--- src/rtl/mem_port_arbiter.sv ---
// Shares one memory port between the instruction-fetch queue and the
// load/store unit. Data requests win over fetch until fetch has watched
// STARVE_LIMIT consecutive data grants, then fetch is forced ahead. Exactly
// one transaction is outstanding; the response is routed back to its owner.
module mem_port_arbiter #(
  parameter int ADDR_WIDTH   = 32,
  parameter int DATA_WIDTH   = 32,
  parameter int STARVE_LIMIT = 4
) (
  input  logic                  clk,
  input  logic                  reset,
  input  logic                  i_req_valid,
  output logic                  i_req_ready,
  input  logic [ADDR_WIDTH-1:0] i_req_addr,
  output logic                  i_resp_valid,
  output logic [ADDR_WIDTH-1:0] i_resp_addr,
  output logic [DATA_WIDTH-1:0] i_resp_inst,
  input  logic                  d_req_valid,
  output logic                  d_req_ready,
  input  logic [ADDR_WIDTH-1:0] d_req_addr,
  input  logic                  d_req_wen,
  input  logic [DATA_WIDTH-1:0] d_req_wdata,
  output logic                  d_resp_valid,
  output logic [DATA_WIDTH-1:0] d_resp_rdata,
  output logic                  mem_req_valid,
  input  logic                  mem_req_ready,
  output logic [ADDR_WIDTH-1:0] mem_req_addr,
  output logic                  mem_req_wen,
  output logic [DATA_WIDTH-1:0] mem_req_wdata,
  input  logic                  mem_resp_valid,
  input  logic [DATA_WIDTH-1:0] mem_resp_rdata
);

  typedef enum logic [1:0] {IDLE, WAIT_I, WAIT_D} state_t;

  localparam logic [3:0] LIMIT = 4'(STARVE_LIMIT);

  state_t                  state_q, state_d;
  logic [3:0]              starve_cnt_q, starve_cnt_d;
  logic [ADDR_WIDTH-1:0]   i_addr_q, i_addr_d;
  logic                    grant_d, grant_i;

  // Count of data grants taken while fetch waited, clamped at the limit.
  function automatic logic [3:0] sat_inc(input logic [3:0] cnt);
    return (cnt >= LIMIT) ? LIMIT : cnt + 4'd1;
  endfunction

  // State, starvation counter and accepted fetch address registers.
  always_ff @(posedge clk or posedge reset) begin
    if (reset) begin
      state_q      <= IDLE;
      starve_cnt_q <= '0;
      i_addr_q     <= '0;
    end else begin
      state_q      <= state_d;
      starve_cnt_q <= starve_cnt_d;
      i_addr_q     <= i_addr_d;
    end
  end

  // Grant selection, request mux, response routing and next state.
  // Everything is forced quiet while reset is held so outputs drop at once.
  always_comb begin
    state_d       = state_q;
    starve_cnt_d  = starve_cnt_q;
    i_addr_d      = i_addr_q;
    grant_d       = 1'b0;
    grant_i       = 1'b0;
    i_req_ready   = 1'b0;
    d_req_ready   = 1'b0;
    mem_req_valid = 1'b0;
    mem_req_addr  = '0;
    mem_req_wen   = 1'b0;
    mem_req_wdata = '0;
    i_resp_valid  = 1'b0;
    i_resp_inst   = '0;
    d_resp_valid  = 1'b0;
    d_resp_rdata  = '0;
    i_resp_addr   = i_addr_q;
    if (!reset) begin
      case (state_q)
        IDLE: begin
          if (d_req_valid && !(i_req_valid && starve_cnt_q == LIMIT)) begin
            grant_d = 1'b1;
          end else if (i_req_valid) begin
            grant_i = 1'b1;
          end
          mem_req_valid = grant_d | grant_i;
          if (grant_d) begin
            mem_req_addr  = d_req_addr;
            mem_req_wen   = d_req_wen;
            mem_req_wdata = d_req_wdata;
            d_req_ready   = mem_req_ready;
            if (mem_req_ready) begin
              state_d      = WAIT_D;
              starve_cnt_d = i_req_valid ? sat_inc(starve_cnt_q) : 4'd0;
            end
          end else if (grant_i) begin
            mem_req_addr = i_req_addr;
            i_req_ready  = mem_req_ready;
            if (mem_req_ready) begin
              state_d      = WAIT_I;
              i_addr_d     = i_req_addr;
              starve_cnt_d = 4'd0;
            end
          end
        end
        WAIT_I: begin
          if (mem_resp_valid) begin
            i_resp_valid = 1'b1;
            i_resp_inst  = mem_resp_rdata;
            state_d      = IDLE;
          end
        end
        WAIT_D: begin
          if (mem_resp_valid) begin
            d_resp_valid = 1'b1;
            d_resp_rdata = mem_resp_rdata;
            state_d      = IDLE;
          end
        end
        default: state_d = IDLE;
      endcase
    end
  end

endmodule
--- config.mk ---
export PLATFORM = asap7
export DESIGN_NAME = mem_port_arbiter
export DESIGN_NICKNAME = d
export VERILOG_FILES = /design/src/rtl/mem_port_arbiter.sv
export SDC_FILE = /design/constraint.sdc
export NUM_CORES = 1
export LEC_CHECK = 0
export CORE_UTILIZATION = 47
export CORNER = WC
export CTS_BUF_LIST = BUFx8_ASAP7_75t_R
export DETAILED_ROUTE_END_ITERATION = 6
export DONT_BUFFER_PORTS = 1
export GPL_TIMING_DRIVEN = 0
export PLACE_DENSITY_LB_ADDON = 0.08
export SETUP_SLACK_MARGIN = 50.0
export SLEW_MARGIN = 30
export SYNTH_ARGS = -nofsm -noshare
export SYNTH_HDL_FRONTEND = slang
export SYNTH_SLANG_ARGS = --single-unit
--- constraint.sdc ---
# times in ps, capacitances in fF
create_clock -name clk -period 644 [get_ports clk]
set_clock_uncertainty 15 [all_clocks]
set_input_delay 32.2 -clock clk [delete_from_list [all_inputs] [get_ports clk]]
set_output_delay 32.2 -clock clk [all_outputs]
set_load 2 [all_outputs]
# Word-level counts from Yosys, hierarchy flattened
# Cells that the tools add are included.
[totals] regBits=38 inputBits=135 elab_cells=74 out_inout_bits=166
[op_classes] eq_ne=9 n_lt_le_gt_ge=1 n_mux=48 reduce_logical=9 add_sub_neg=1 bitwise=3
[op_table] operator="2-to-1 mux 32 bit" count=12
[op_table] operator="2-to-1 mux 1 bit" count=24
[op_table] operator="2-to-1 mux 4 bit" count=6
[op_table] operator="AND reduction 5 bit" count=3
[op_table] operator="2-to-1 mux 2 bit" count=5
[op_table] operator="inequality test 3 bit, second input constant" count=3
[op_table] operator="adder 4 x 1 -> 4 bit, second input constant" count=1
[op_table] operator="== test 4 x 3 -> 1 bit, second input constant" count=1
[op_table] operator=">= comparator 4 x 3 -> 1 bit, second input constant" count=1
[op_table] operator="inequality test 2 bit, second input constant" count=2
[op_table] operator="one-hot mux 2 bit (2 select lines)" count=1
[op_table] operator="== test 2 x 1 -> 1 bit, second input constant" count=1
[op_table] operator="== test 2 bit, second input constant" count=1
[op_table] operator="logical AND 1 bit" count=2
[op_table] operator="logical NOT 2 bit" count=1
[op_table] operator="inequality test 2 x 1 -> 1 bit, second input constant" count=1
[op_table] operator="NOT 1 bit" count=2
[op_table] operator="nonzero test 2 bit" count=1
[op_table] operator="OR reduction 2 bit" count=1
[op_table] operator="logical NOT 1 bit" count=1
[op_table] operator="bitwise OR 1 bit" count=1

# Depth between registers and ports, before layout
# Gate-level depths: netlist of the first run.
[depth] depth_word=11 ltp_mapped=5 ltp_nobuf=5

# Worst setup path after synthesis of the first run
# Ideal clock, no wire load.
[synth_timing] path_kind="register to register" startpoint="register starve_cnt_q[0]" endpoint="register i_addr_q[0], in the netlist i_resp_addr[0]" arrival_ps=321.2 stages_incl_launch_ff=6 path_buffers=1 setup_time_ps=34.0 path_slack_ps=273.9 period_less_slack_ps=370.1 cell_sequence="DFFASRHQNx1 > AND2x2 > AO21x1 > NAND2x2 > BUFx6f > OA21x2"
[synth_between] elab_chain_cells=9
[synth_lines] element="start: declaration" line_no="39" rtl="logic [3:0] starve_cnt_q, starve_cnt_d;"
[synth_lines] element="start signal: assignment" line_no="56" rtl="starve_cnt_q <= starve_cnt_d;"
[synth_lines] element="== test 4 x 3 -> 1 bit *" line_no="83" rtl="if (d_req_valid && !(i_req_valid && starve_cnt_q == LIMIT)) begin"
[synth_lines] element="logical AND 1 bit *" line_no="83"
[synth_lines] element="logical NOT 1 bit *" line_no="83"
[synth_lines] element="logical AND 1 bit *" line_no="83"
[synth_lines] element="2-to-1 mux 1 bit" line_no="83"
[synth_lines] element="2-to-1 mux 1 bit" line_no="81" rtl="case (state_q)"
[synth_lines] element="2-to-1 mux 1 bit" line_no="80" rtl="if (!reset) begin"
[synth_lines] element="NOT 1 bit (no line)"
[synth_lines] element="AND reduction 5 bit (no line) *"
[synth_lines] element="end signal: assignment" line_no="57" rtl="i_addr_q <= i_addr_d;"
[synth_lines] element="end: declaration" line_no="40" rtl="logic [ADDR_WIDTH-1:0] i_addr_q, i_addr_d;"
# Mark *: on every way between the ends. The rest lies on a longest branch, timed or not. The select of a mux whose other input is x is not followed.
# A chain may end at the register's enable or synchronous reset.

# Worst setup path in the final report of the first run
[layout_timing] startpoint="register starve_cnt_q[0]" endpoint="output port mem_req_wdata[10]"
[layout_between] elab_chain_cells=10
[layout_lines] element="== test 4 x 3 -> 1 bit" line_no="83"
[layout_lines] element="logical AND 1 bit" line_no="83"
[layout_lines] element="logical NOT 1 bit" line_no="83"
[layout_lines] element="logical AND 1 bit" line_no="83"
[layout_lines] element="2-to-1 mux 1 bit" line_no="83"
[layout_lines] element="2-to-1 mux 1 bit" line_no="81"
[layout_lines] element="2-to-1 mux 1 bit" line_no="80"
[layout_lines] element="2-to-1 mux 32 bit" line_no="89" rtl="if (grant_d) begin"
[layout_lines] element="2-to-1 mux 32 bit" line_no="81"
[layout_lines] element="2-to-1 mux 32 bit" line_no="80"
[layout_lines] element="end: declaration" line_no="29" rtl="output logic [DATA_WIDTH-1:0] mem_req_wdata,"
# No other way between the ends. The select of a mux whose other input is x is not followed.

==> results of run 1 <==
## worst min path at each step
stage              startpoint              end  slack [ps]  depth (start not counted)
2_1_floorplan   i_req_addr[0]   i_resp_addr[0]          32                          1
6_report                reset       state_q[0]          -2                          2
3_5_place_dp    i_req_addr[8]   i_resp_addr[8]          32                          1
3_3_place_gp   i_req_addr[13]  i_resp_addr[13]          32                          1
4_1_cts           d_req_valid  starve_cnt_q[0]           4                          3
5_1_grt                 reset       state_q[1]           4                          2
## state kept, by name, summed over array words and instances, names as in the netlist
register / flops
i_resp_addr: 32
state_q: 2
starve_cnt_q: 3
## routing by layer
layer | GRT usage | share of wire
M7 | 0 | 0
M2 | 0.2433 | 0.32
M4 | 0.07502 | 0.17
M3 | 0.2016 | 0.39
M5 | 0.05723 | 0.12
M6 | 0 | 0
## power by group
group / total, W / internal (W) / switching, W
logic: 0.000190 / 0.0000951 / 0.0000946
registers: 0.000105 / 0.0000945 / 0.0000105
clock network: 0.0000421 / 0.0000222 / 0.0000198
total: 0.000337 / 0.000212 / 0.000125
## layout by cell type, fill, tap and decap left out, types with 2 or more instances in the layout
| cell | n |
|---|---|
| AND2x2 | 101 |
| AOI21x1 | 2 |
| BUFx8 | 5 |
| NOR2x1 | 2 |
| OA21x2 | 65 |
| AND3x1 | 66 |
| DFFASRHQNx1 | 37 |
| AO21x1 | 36 |
| BUFx6f | 4 |
| BUFx2 | 93 |
| INVx3 | 2 |
| INVx1 | 40 |
| BUFx3 | 9 |
| TIEHIx1 | 37 |
| AND4x1 | 3 |
## cells in the mapped netlist (2+ instances only)
cell type	number	area, um^2
AND2x2	101	8.835
AND3x1	66	5.774
OA21x2	65	6.634
INVx1	39	1.706
DFFASRHQNx1	37	14.03
AO21x1	36	3.149
BUFx2	24	1.750
BUFx3	9	0.7873
BUFx6f	4	0.5832
AND4x1	3	0.3062
AOI21x1	2	0.2333
NOR2x1	2	0.1750
## cell families (layout without fill, tap and decap cells)
logic type	Yosys count	after routing	share of synthesized area
and+or+nand+nor	178	178	0.3454
AOI/OAI and AO/OA	108	108	0.2377
buffers and inverters	78	155	0.1086
DFF	37	37	0.3073
other	1	37	0.0009585
## per-stage QoR
stage | total power [W] | utilization | hold slack, ps | instances
after floorplan | 0.0002499 | - | 32.05 | 438
after detailed placement | 0.0002673 | 0.5190 | 32.38 | 510
after CTS | 0.0003378 | 0.5835 | 3.782 | 587
after global routing | 0.0003497 | 0.5835 | 3.973 | 587
after global placement | 0.0002658 | 0.5190 | 32.25 | 510
final | 0.0003374 | 0.5835 | -1.669 | 587
## layout make-up
type / instances / area (um^2)
Buffer: 37 / 3.120
Timing Repair Buffer: 69 / 5.030
Multi-Input combinational cell: 286 / 26.61
Tie cell: 37 / 1.618
Clock inverter: 3 / 0.2187
Clock buffer: 5 / 0.8748
Fill cell: 587 / 39.57
Sequential cell: 37 / 14.03
Inverter: 41 / 1.837
Tap cell: 72 / 2.100
## critical path, cell delays in order, from the launching register on
cell         delay [ps]
DFFASRHQNx1         123
NAND2x1              40
OA31x2               55
BUFx3                46
BUFx3                46
AND3x1               55
==> flow_metrics.env, run 1 <==
export IMPL_setup_ws_ps=161.1
export IMPL_fin_nets=649
export IMPL_max_cap_viol_count=0
export IMPL_rrSetupSlack_ps=204
export IMPL_seq_area_frac_synth=0.3073
export IMPL_grt_start_max_net_pins=45
export IMPL_final_area_um2=55.43
export IMPL_avgSynthCellArea_um2=0.1135
export IMPL_clk_latency_ps=67
export IMPL_cts_tree="done"
export IMPL_status="complete, but fails checks"
export IMPL_root_buffer="BUFx8"
export IMPL_fin_setup_tns_ps=0
export IMPL_track_usage=0.1156
export IMPL_core_area_um2=95.00
export IMPL_grt_pass1_vias=4251
export IMPL_post_place_ws_ps=237.8
export IMPL_holdWs_ps=-1.669
export IMPL_wl_m3_um=552
export IMPL_first_pass_iters=3
export IMPL_dieArea_um2=140.5
export IMPL_failed_checks="hold timing"
export IMPL_grt_pass1_wl_mm=2.081
export IMPL_htree_num_levels=2
export IMPL_drive_gt1_frac=0.5534
export IMPL_critical_path_class="reg2out"
export IMPL_route_vias_total=4237
export IMPL_drc=0
export IMPL_die_h_um=11.85
export IMPL_wl_per_cell_um=2.424
export IMPL_max_vdd_ir_drop_uv=1975
export IMPL_finalCritPeriodShare=0.7499
export IMPL_fmax_mhz=2071
export IMPL_hpwl_mm=1.131
export IMPL_die_x_um=11.85
export IMPL_synth_area_um2=45.64
export IMPL_ioPinCount=301
export IMPL_cts_setup_buffers=0
export IMPL_cp_max_fo=10
export IMPL_cp_arrival_ps=436
export IMPL_place_gp_congestion=0.5682
export IMPL_hold_path_class="in2async"
export IMPL_clock_path_buffers=2
export IMPL_cts_resized=0
export IMPL_yosys_cell_types_count=26
export IMPL_diodes=0
export IMPL_overflow=0
export IMPL_area_delta_synth_final_pct=21.47
export IMPL_start_kind="flop"
export IMPL_required_ps=597
export IMPL_synth_seq_cells=37
export IMPL_cp_endpoint="mem_req_wdata[10]"
export IMPL_reg2reg_to="i_resp_addr[18]"
export IMPL_totalWireLength_mm=1.423
export IMPL_max_slew_margin_rel=0.3720
export IMPL_cp_end_kind="output port"
export IMPL_postRouteAntennaNets=0
export IMPL_place_area_um2=49.31
export IMPL_setup_viol=0
export IMPL_numPortBuffers=0
export IMPL_power_density_nw_per_um2=6086
export IMPL_rows=36
export IMPL_drt_m2_wl_um=453
export IMPL_rsz0062_at_grt="false"
export IMPL_async_reset_ff_frac=1.000
export IMPL_ctsHoldBuffers=69
export IMPL_finalHoldViolations=4
export IMPL_maxSlewViolCount=0
export IMPL_reg2reg_from="starve_cnt_q[0]"
export IMPL_start_util=0.4804
export IMPL_critical_path_startpoint="starve_cnt_q[0]"
export IMPL_wl_m4_um=249
export IMPL_cts_buffers=5
export IMPL_total_leakage_power_nw=671.7
export IMPL_rr_worst_depth=6
export IMPL_clkSinkCount=37
export IMPL_tightest_slew_ps=201.0
export IMPL_path_clk_slew_ps=24
export IMPL_vias_per_cell=7.218
export IMPL_drt_iter0_markers=102
export IMPL_synth_warnings=1
export IMPL_synthesis_instances=402
export IMPL_finalCriticalPeriod_ps=482.9
export IMPL_synth_ff_type="DFFASRHQNx1"
Power figures use the tool's default switching activity.
==> run 2, diff against run 1 <==
--- a/config.mk
+++ b/config.mk
@@ -5,6 +5,7 @@
 export SDC_FILE = /design/constraint.sdc
 export NUM_CORES = 1
 export LEC_CHECK = 0
+export ABC_AREA = 1
 export CORE_UTILIZATION = 47
 export CORNER = WC
 export CTS_BUF_LIST = BUFx8_ASAP7_75t_R
==> constraint.sdc (replaced) <==
# times in ps, capacitances in fF
create_clock -name clk -period 410 [get_ports clk]
set_clock_uncertainty 15 [all_clocks]
set_input_delay 20.5 -clock clk [delete_from_list [all_inputs] [get_ports clk]]
set_output_delay 20.5 -clock clk [all_outputs]
set_load 2 [all_outputs]
==> run 2 against run 1 <==
- the flow finishes with violations (setup timing)
- wire length is 25% higher
- setup slack worse by 180 ps
- non-clock buffer count is 82 higher
- synthesized cell count is 11% higher
- worst hold slack better by 3.7 ps
- register-to-register slack worse by 210 ps
- global-route usage is 1.2 points higher
- sequential share of layout area is 8.2 points lower
- first-iteration DRC count is 68% lower
==> flow_metrics.env, run 2 <==
export IMPL_synth_adder_area_share=0
export IMPL_setup_viol=107
export IMPL_postRouteAntennaNets=0
export IMPL_ioPinCount=301
export IMPL_cp_end_kind="output port"
export IMPL_synth_xor_area_frac=0
export IMPL_wl_per_cell_um=2.480
export IMPL_hpwl_mm=1.207
export IMPL_numPortBuffers=0
export IMPL_overflow=0
export IMPL_setup_ws_ps=-21.82
export IMPL_fillers=532
export IMPL_start_util=0.4800
export IMPL_critical_path_class="reg2out"
export IMPL_synth_simple_gate_area_frac=0.4591
export IMPL_finalCriticalPeriod_ps=431.8
export IMPL_diodes=0
export IMPL_drive_gt1_frac=0.5070
export IMPL_fin_setup_tns_ps=-1304
export IMPL_drt_iter0_markers=33
export IMPL_avgSynthCellArea_um2=0.1200
export IMPL_hold_path_class="in2reg"
export IMPL_synthTopCellsByCount="NAND2x1, AND2x2, INVx1"
export IMPL_grt_pass1_wl_mm=2.628
export IMPL_grt_start_max_net_pins=38
export IMPL_final_area_um2=81.95
export IMPL_path_clk_slew_ps=23
export IMPL_slowest_stage="DFFASRHQNx1"
export IMPL_synth_area_um2=53.77
export IMPL_cp_endpoint="mem_req_wdata[9]"
export IMPL_clock_path_buffers=2
export IMPL_largest_register_ffs=32
export IMPL_final_util=0.7316
export IMPL_clk_latency_ps=68
export IMPL_failed_checks="setup timing"
export IMPL_critical_path_startpoint="starve_cnt_q[0]"
export IMPL_layout_commonest_cell="BUFx2"
export IMPL_crit_chain="NAND2x1, NOR2x1, AOI21x1, BUFx3, BUFx6f, AND3x2"
export IMPL_yosys_cell_types_count=20
export IMPL_track_usage=0.1275
export IMPL_cts_buffers=5
export IMPL_synth_most_common_cell="NAND2x1"
export IMPL_reg2reg_to="i_resp_addr[21]"
export IMPL_first_pass_iters=2
export IMPL_synth_comb_area_leader="simple AND/OR/NAND/NOR gates"
export IMPL_min_path_cells=4
export IMPL_finalHoldViolations=0
export IMPL_most_common_layout_cells="BUFx2, NAND2x1, AND2x4"
export IMPL_synth_warnings=1
export IMPL_vias_per_cell=6.866
export IMPL_die_h_um=12.70
export IMPL_cp_max_fo=10
export IMPL_grt_pass1_vias=4794
export IMPL_totalWireLength_mm=1.783
export IMPL_reg2reg_from="starve_cnt_q[0]"
export IMPL_rsz0062_at_grt="true"
export IMPL_cts_tree="done"
export IMPL_die_x_um=12.70
export IMPL_core_area_um2=112.0
export IMPL_power_density_nw_per_um2=7460
export IMPL_fmax_mhz=2316
export IMPL_holdWs_ps=1.997
export IMPL_place_gp_congestion=0.5418
export IMPL_synth_ff_type="DFFASRHQNx1"
export IMPL_rrSetupSlack_ps=-6
export IMPL_slowest_delay_ps=107
export IMPL_cp_arrival_ps=396
export IMPL_dieArea_um2=161.2
export IMPL_max_vdd_ir_drop_uv=3904
export IMPL_drc=0
export IMPL_start_kind="flop"
export IMPL_async_reset_ff_frac=1.000
export IMPL_seq_area_frac_synth=0.2608
export IMPL_synth_top_cells_by_area="DFFASRHQNx1, NAND2x1, AND2x2"
export IMPL_synth_seq_cells=37
export IMPL_rows=39
export IMPL_required_ps=375
export IMPL_maxSlewViolCount=0
export IMPL_htree_num_levels=2
export IMPL_rr_worst_depth=9
export IMPL_synthesis_instances=448
export IMPL_hp_start="i_req_addr[13]"
export IMPL_synth_top_area_share=0.2608
export IMPL_max_slew_margin_rel=0.6969
export IMPL_clkSinkCount=37
export IMPL_finalCritPeriodShare=1.053
export IMPL_root_buffer="BUFx8"
export IMPL_synth_compound_area_share=0.1662
export IMPL_yosysTopAreaCell="DFFASRHQNx1"
export IMPL_p_total_w=0.0006114
export IMPL_fin_nets=776
export IMPL_total_leakage_power_nw=1193
export IMPL_route_vias_total=4937
export IMPL_status="complete, but fails checks"
export IMPL_area_delta_synth_final_pct=52.41
export IMPL_place_area_um2=57.75
export IMPL_max_cap_viol_count=0
export IMPL_tightest_slew_ps=97.00
-- run 2: changes by cell type in the layout (fill, tap and decap cells not counted), moves of 33 or more --
cell,delta
AND2x2,-99
AND2x4,+64
AND3x1,-64
AO21x1,-35
AOI21x1,+35
BUFx6f,+33
NAND2x1,+84
NAND3x1,+33
OA21x2,-64
OAI21x1,+37
-- run 2: kinds of logic after synthesis --
family	Yosys count
and+or+nand+nor	251
AOI/OAI and AO/OA	77
DFF	37
other	1
buffers and inverters	82
-- run 2: final cells by class --
class                           count  area [um^2]  area share
Clock inverter                      1      0.04374   0.0005337
Inverter                           44        1.997     0.02437
Timing Repair Buffer              150        14.20      0.1733
Tie cell                           37        1.618     0.01975
Multi-Input combinational cell    328        39.63      0.4835
Buffer                             38        7.115     0.08682
Tap cell                           78        2.274     0.02775
Clock buffer                        6        1.050     0.01281
Sequential cell                    37        14.03      0.1711
-- run 2: report_power, final --
part / switching [W] / leakage [nW] / internal, W / total (W)
logic: 0.000226 / 1090 / 0.000160 / 0.000387
clock network: 0.0000291 / 20.2 / 0.0000392 / 0.0000683
registers: 0.0000153 / 82.3 / 0.000141 / 0.000156
-- run 2: worst min-delay path by stage --
stage and endpoint:
6_report i_resp_addr[13], 4_1_cts i_resp_addr[13], 5_1_grt i_resp_addr[12], 3_5_place_dp i_resp_addr[26]
3_3_place_gp i_resp_addr[26], 2_1_floorplan i_resp_addr[25]
-- run 2: what timing repair did --
item,CTS,global route
pin swaps,25,51
endpoints found under the setup margin,168,167
gates cloned,14,0
hold endpoints to repair,74,0
setup buffers,34,7
hold buffers,95,0
-- run 2: per-layer routing --
metal / track usage / wire (um) / up-vias
M1: - / - / 1757
M2: 0.2490 / 565 / 2546
M3: 0.2580 / 833 / 459
M4: 0.05493 / 224 / 173
M5: 0.06379 / 159 / 2
M6: 0 / 0 / 0
M7: 0 / 0 / -
-- run 2: worst max-delay path: cells and delay by family (launching register included) --
family,cells,cell delay (ps)
and+or+nand+nor,3,112
DFF,1,107
buffers and inverters,2,79
AOI/OAI and AO/OA,1,29
-- run 2: per-stage QoR --
stage	setup slack, ps	std cells
finish	-21.82	719
global route	-37.89	719
CTS	-24.31	712
detailed placement	-1.717	562
global placement	2.338	562
floorplan	37.52	484
==> run 3, diff against run 2 <==
--- a/config.mk
+++ b/config.mk
@@ -12,7 +12,7 @@
 export DETAILED_ROUTE_END_ITERATION = 6
 export DONT_BUFFER_PORTS = 1
 export GPL_TIMING_DRIVEN = 0
-export PLACE_DENSITY_LB_ADDON = 0.08
+export PLACE_DENSITY = 0.67
 export SETUP_SLACK_MARGIN = 50.0
 export SLEW_MARGIN = 30
 export SYNTH_ARGS = -nofsm -noshare
==> run 3 against run 2 <==
- critical path depth rose by 1
- non-clock buffer count decreased by 10
- critical endpoint is now mem_req_addr[5]
- die area is the same
- setup slack got worse by 5.2 ps
- final area down 0.37%
- the flow still finishes with violations (setup timing)
- maximum frequency down 1.2%
- final cell count fell by 1.4%
- utilization decreased by 0.27 points
- clock power down 3%
- via count fell by 0.24%
- count of clock-buffer cells in the layout unchanged
==> flow_metrics.env, run 3 (same netlist as run 2, synthesis figures left out) <==
export IMPL_status="complete, but fails checks"
export IMPL_failed_checks="setup timing"
export IMPL_totalWireLength_mm=1.851
export IMPL_clkSinkCount=37
export IMPL_p_total_w=0.0006072
export IMPL_hp_start="i_req_addr[22]"
export IMPL_hold_path_class="in2reg"
export IMPL_cts_tree="done"
export IMPL_required_ps=375
export IMPL_place_gp_congestion=0.5641
export IMPL_max_vdd_ir_drop_uv=4487
export IMPL_tightest_slew_ps=96.80
export IMPL_drc=0
export IMPL_diodes=0
export IMPL_fin_nets=766
export IMPL_route_vias_total=4925
export IMPL_overflow=0
export IMPL_dieArea_um2=161.2
export IMPL_path_clk_slew_ps=22
export IMPL_critical_path_class="reg2out"
export IMPL_grt_pass1_wl_mm=2.648
export IMPL_hold_end="i_resp_addr[22]"
export IMPL_rr_worst_depth=9
export IMPL_postRouteAntennaNets=0
export IMPL_drt_iter0_markers=46
export IMPL_reg2reg_from="starve_cnt_q[1]"
export IMPL_setup_viol=66
export IMPL_final_area_um2=81.65
export IMPL_finalHoldViolations=0
export IMPL_finalCritPeriodShare=1.066
export IMPL_setup_ws_ps=-27.06
export IMPL_cp_arrival_ps=402
export IMPL_rrSetupSlack_ps=5
export IMPL_wl_per_cell_um=2.611
export IMPL_power_density_nw_per_um2=7437
export IMPL_slowest_delay_ps=99
export IMPL_start_kind="flop"
export IMPL_reg2reg_to="starve_cnt_q[2]"
export IMPL_first_pass_iters=3
export IMPL_area_delta_synth_final_pct=51.84
export IMPL_die_h_um=12.70
export IMPL_die_x_um=12.70
export IMPL_htree_num_levels=2
export IMPL_max_cap_viol_count=0
export IMPL_numPortBuffers=0
export IMPL_max_slew_margin_rel=0.6975
export IMPL_total_leakage_power_nw=1136
export IMPL_hpwl_mm=1.237
export IMPL_rsz0062_at_grt="true"
export IMPL_finalCriticalPeriod_ps=437.1
export IMPL_crit_chain="NAND2x1, NOR2x2, AOI21x1, BUFx6f, BUFx12f, NAND2x1, AOI21x1"
export IMPL_clock_path_buffers=2
export IMPL_core_area_um2=112.0
export IMPL_cp_max_fo=10
export IMPL_drive_gt1_frac=0.4865
export IMPL_grt_pass1_vias=4736
export IMPL_holdWs_ps=4.552
export IMPL_cts_buffers=5
export IMPL_place_area_um2=57.75
export IMPL_largest_register_ffs=32
export IMPL_layout_commonest_cell="BUFx2"
export IMPL_clk_latency_ps=67
export IMPL_track_usage=0.1286
export IMPL_cp_end_kind="output port"
export IMPL_maxSlewViolCount=0
export IMPL_fmax_mhz=2288
export IMPL_most_common_layout_cells="BUFx2, NAND2x1, AND2x4"
export IMPL_ioPinCount=301
export IMPL_vias_per_cell=6.946
export IMPL_min_path_cells=4
export IMPL_grt_start_max_net_pins=38
export IMPL_slowest_stage="DFFASRHQNx1"
export IMPL_start_util=0.4800
export IMPL_fin_setup_tns_ps=-1164
export IMPL_root_buffer="BUFx8"
export IMPL_rows=39
==> run 3: cell types whose count changed in the layout (fill, tap and decap cells not counted) <==
cell / change
BUFx5: +1
BUFx2: -3
NOR2x2: +1
AND3x4: +25
NOR2x1: -1
BUFx4f: -1
AND3x1: +3
BUFx12f: -11
BUFx6f: +4
AND3x2: -28
NAND2x2: -6
NAND2x1: +6
==> run 3: worst max path at each step <==
stage | from | to | cells past startpoint
after floorplan | starve_cnt_q[0] | mem_req_addr[10] | 7
after global placement | starve_cnt_q[0] | i_resp_addr[4] | 6
after detailed placement | starve_cnt_q[0] | i_resp_addr[4] | 6
after CTS | starve_cnt_q[2] | mem_req_addr[14] | 7
after global routing | starve_cnt_q[1] | mem_req_addr[10] | 7
final | starve_cnt_q[1] | mem_req_addr[5] | 7
==> run 3: what timing repair did <==
item                                    CTS  global route
hold buffers                             97             0
hold endpoints to repair                 74             0
endpoints found under the setup margin  168           170
gates cloned                              9             4
pin swaps                                26            49
setup buffers                            18            12
==> run 3: per-stage QoR <==
step | cells | setup WS [ps] | util
final | 709 | -27.06 | 0.7289
after global routing | 709 | -37.96 | 0.7289
after CTS | 693 | -25.62 | 0.6858
after detailed placement | 562 | -3.807 | 0.5156
after global placement | 562 | 0.2819 | 0.5156
after floorplan | 484 | 37.52 | -
==> run 3: worst max-delay path, delay by kind of cell, from the launching register on <==
kind / cells / cell delay (ps)
flip-flops: 1 / 99
AND/OR/NAND/NOR: 3 / 86
buffers and inverters: 2 / 79
AO/OA/AOI/OAI: 2 / 66
==> run 3: area by class of cell <==
cell class              instances  area [um^2]
plain buffers                  38        6.182
repair buffers                140        12.61
inverters                      44        1.997
tie cells                      37        1.618
clock inverters                 1      0.04374
fillers                       538        30.37
multi-input cells             328        41.84
flip-flops and latches         37        14.03
well taps                      78        2.274
clock buffers                   6        1.050
==> run 3: metal layers <==
layer  global-route usage  routed length, um  up-vias
M1                      -                  -     1737
M2                 0.2433                542     2490
M3                 0.2541                860      503
M4                0.07495                280      189
M5                0.05951                163        2
M6               0.003094                  4        4
M7                      0                  0        -
==> run 3: power by group <==
| part | switching [W] | leakage (nW) | internal, W | total (W) |
|---|---|---|---|---|
| Clock | 0.0000273 | 20.2 | 0.0000392 | 0.0000665 |
| Sequential | 0.0000149 | 82.3 | 0.000141 | 0.000156 |
| Combinational | 0.000229 | 1030 | 0.000154 | 0.000385 |
| Total | 0.000272 | 1140 | 0.000334 | 0.000607 |
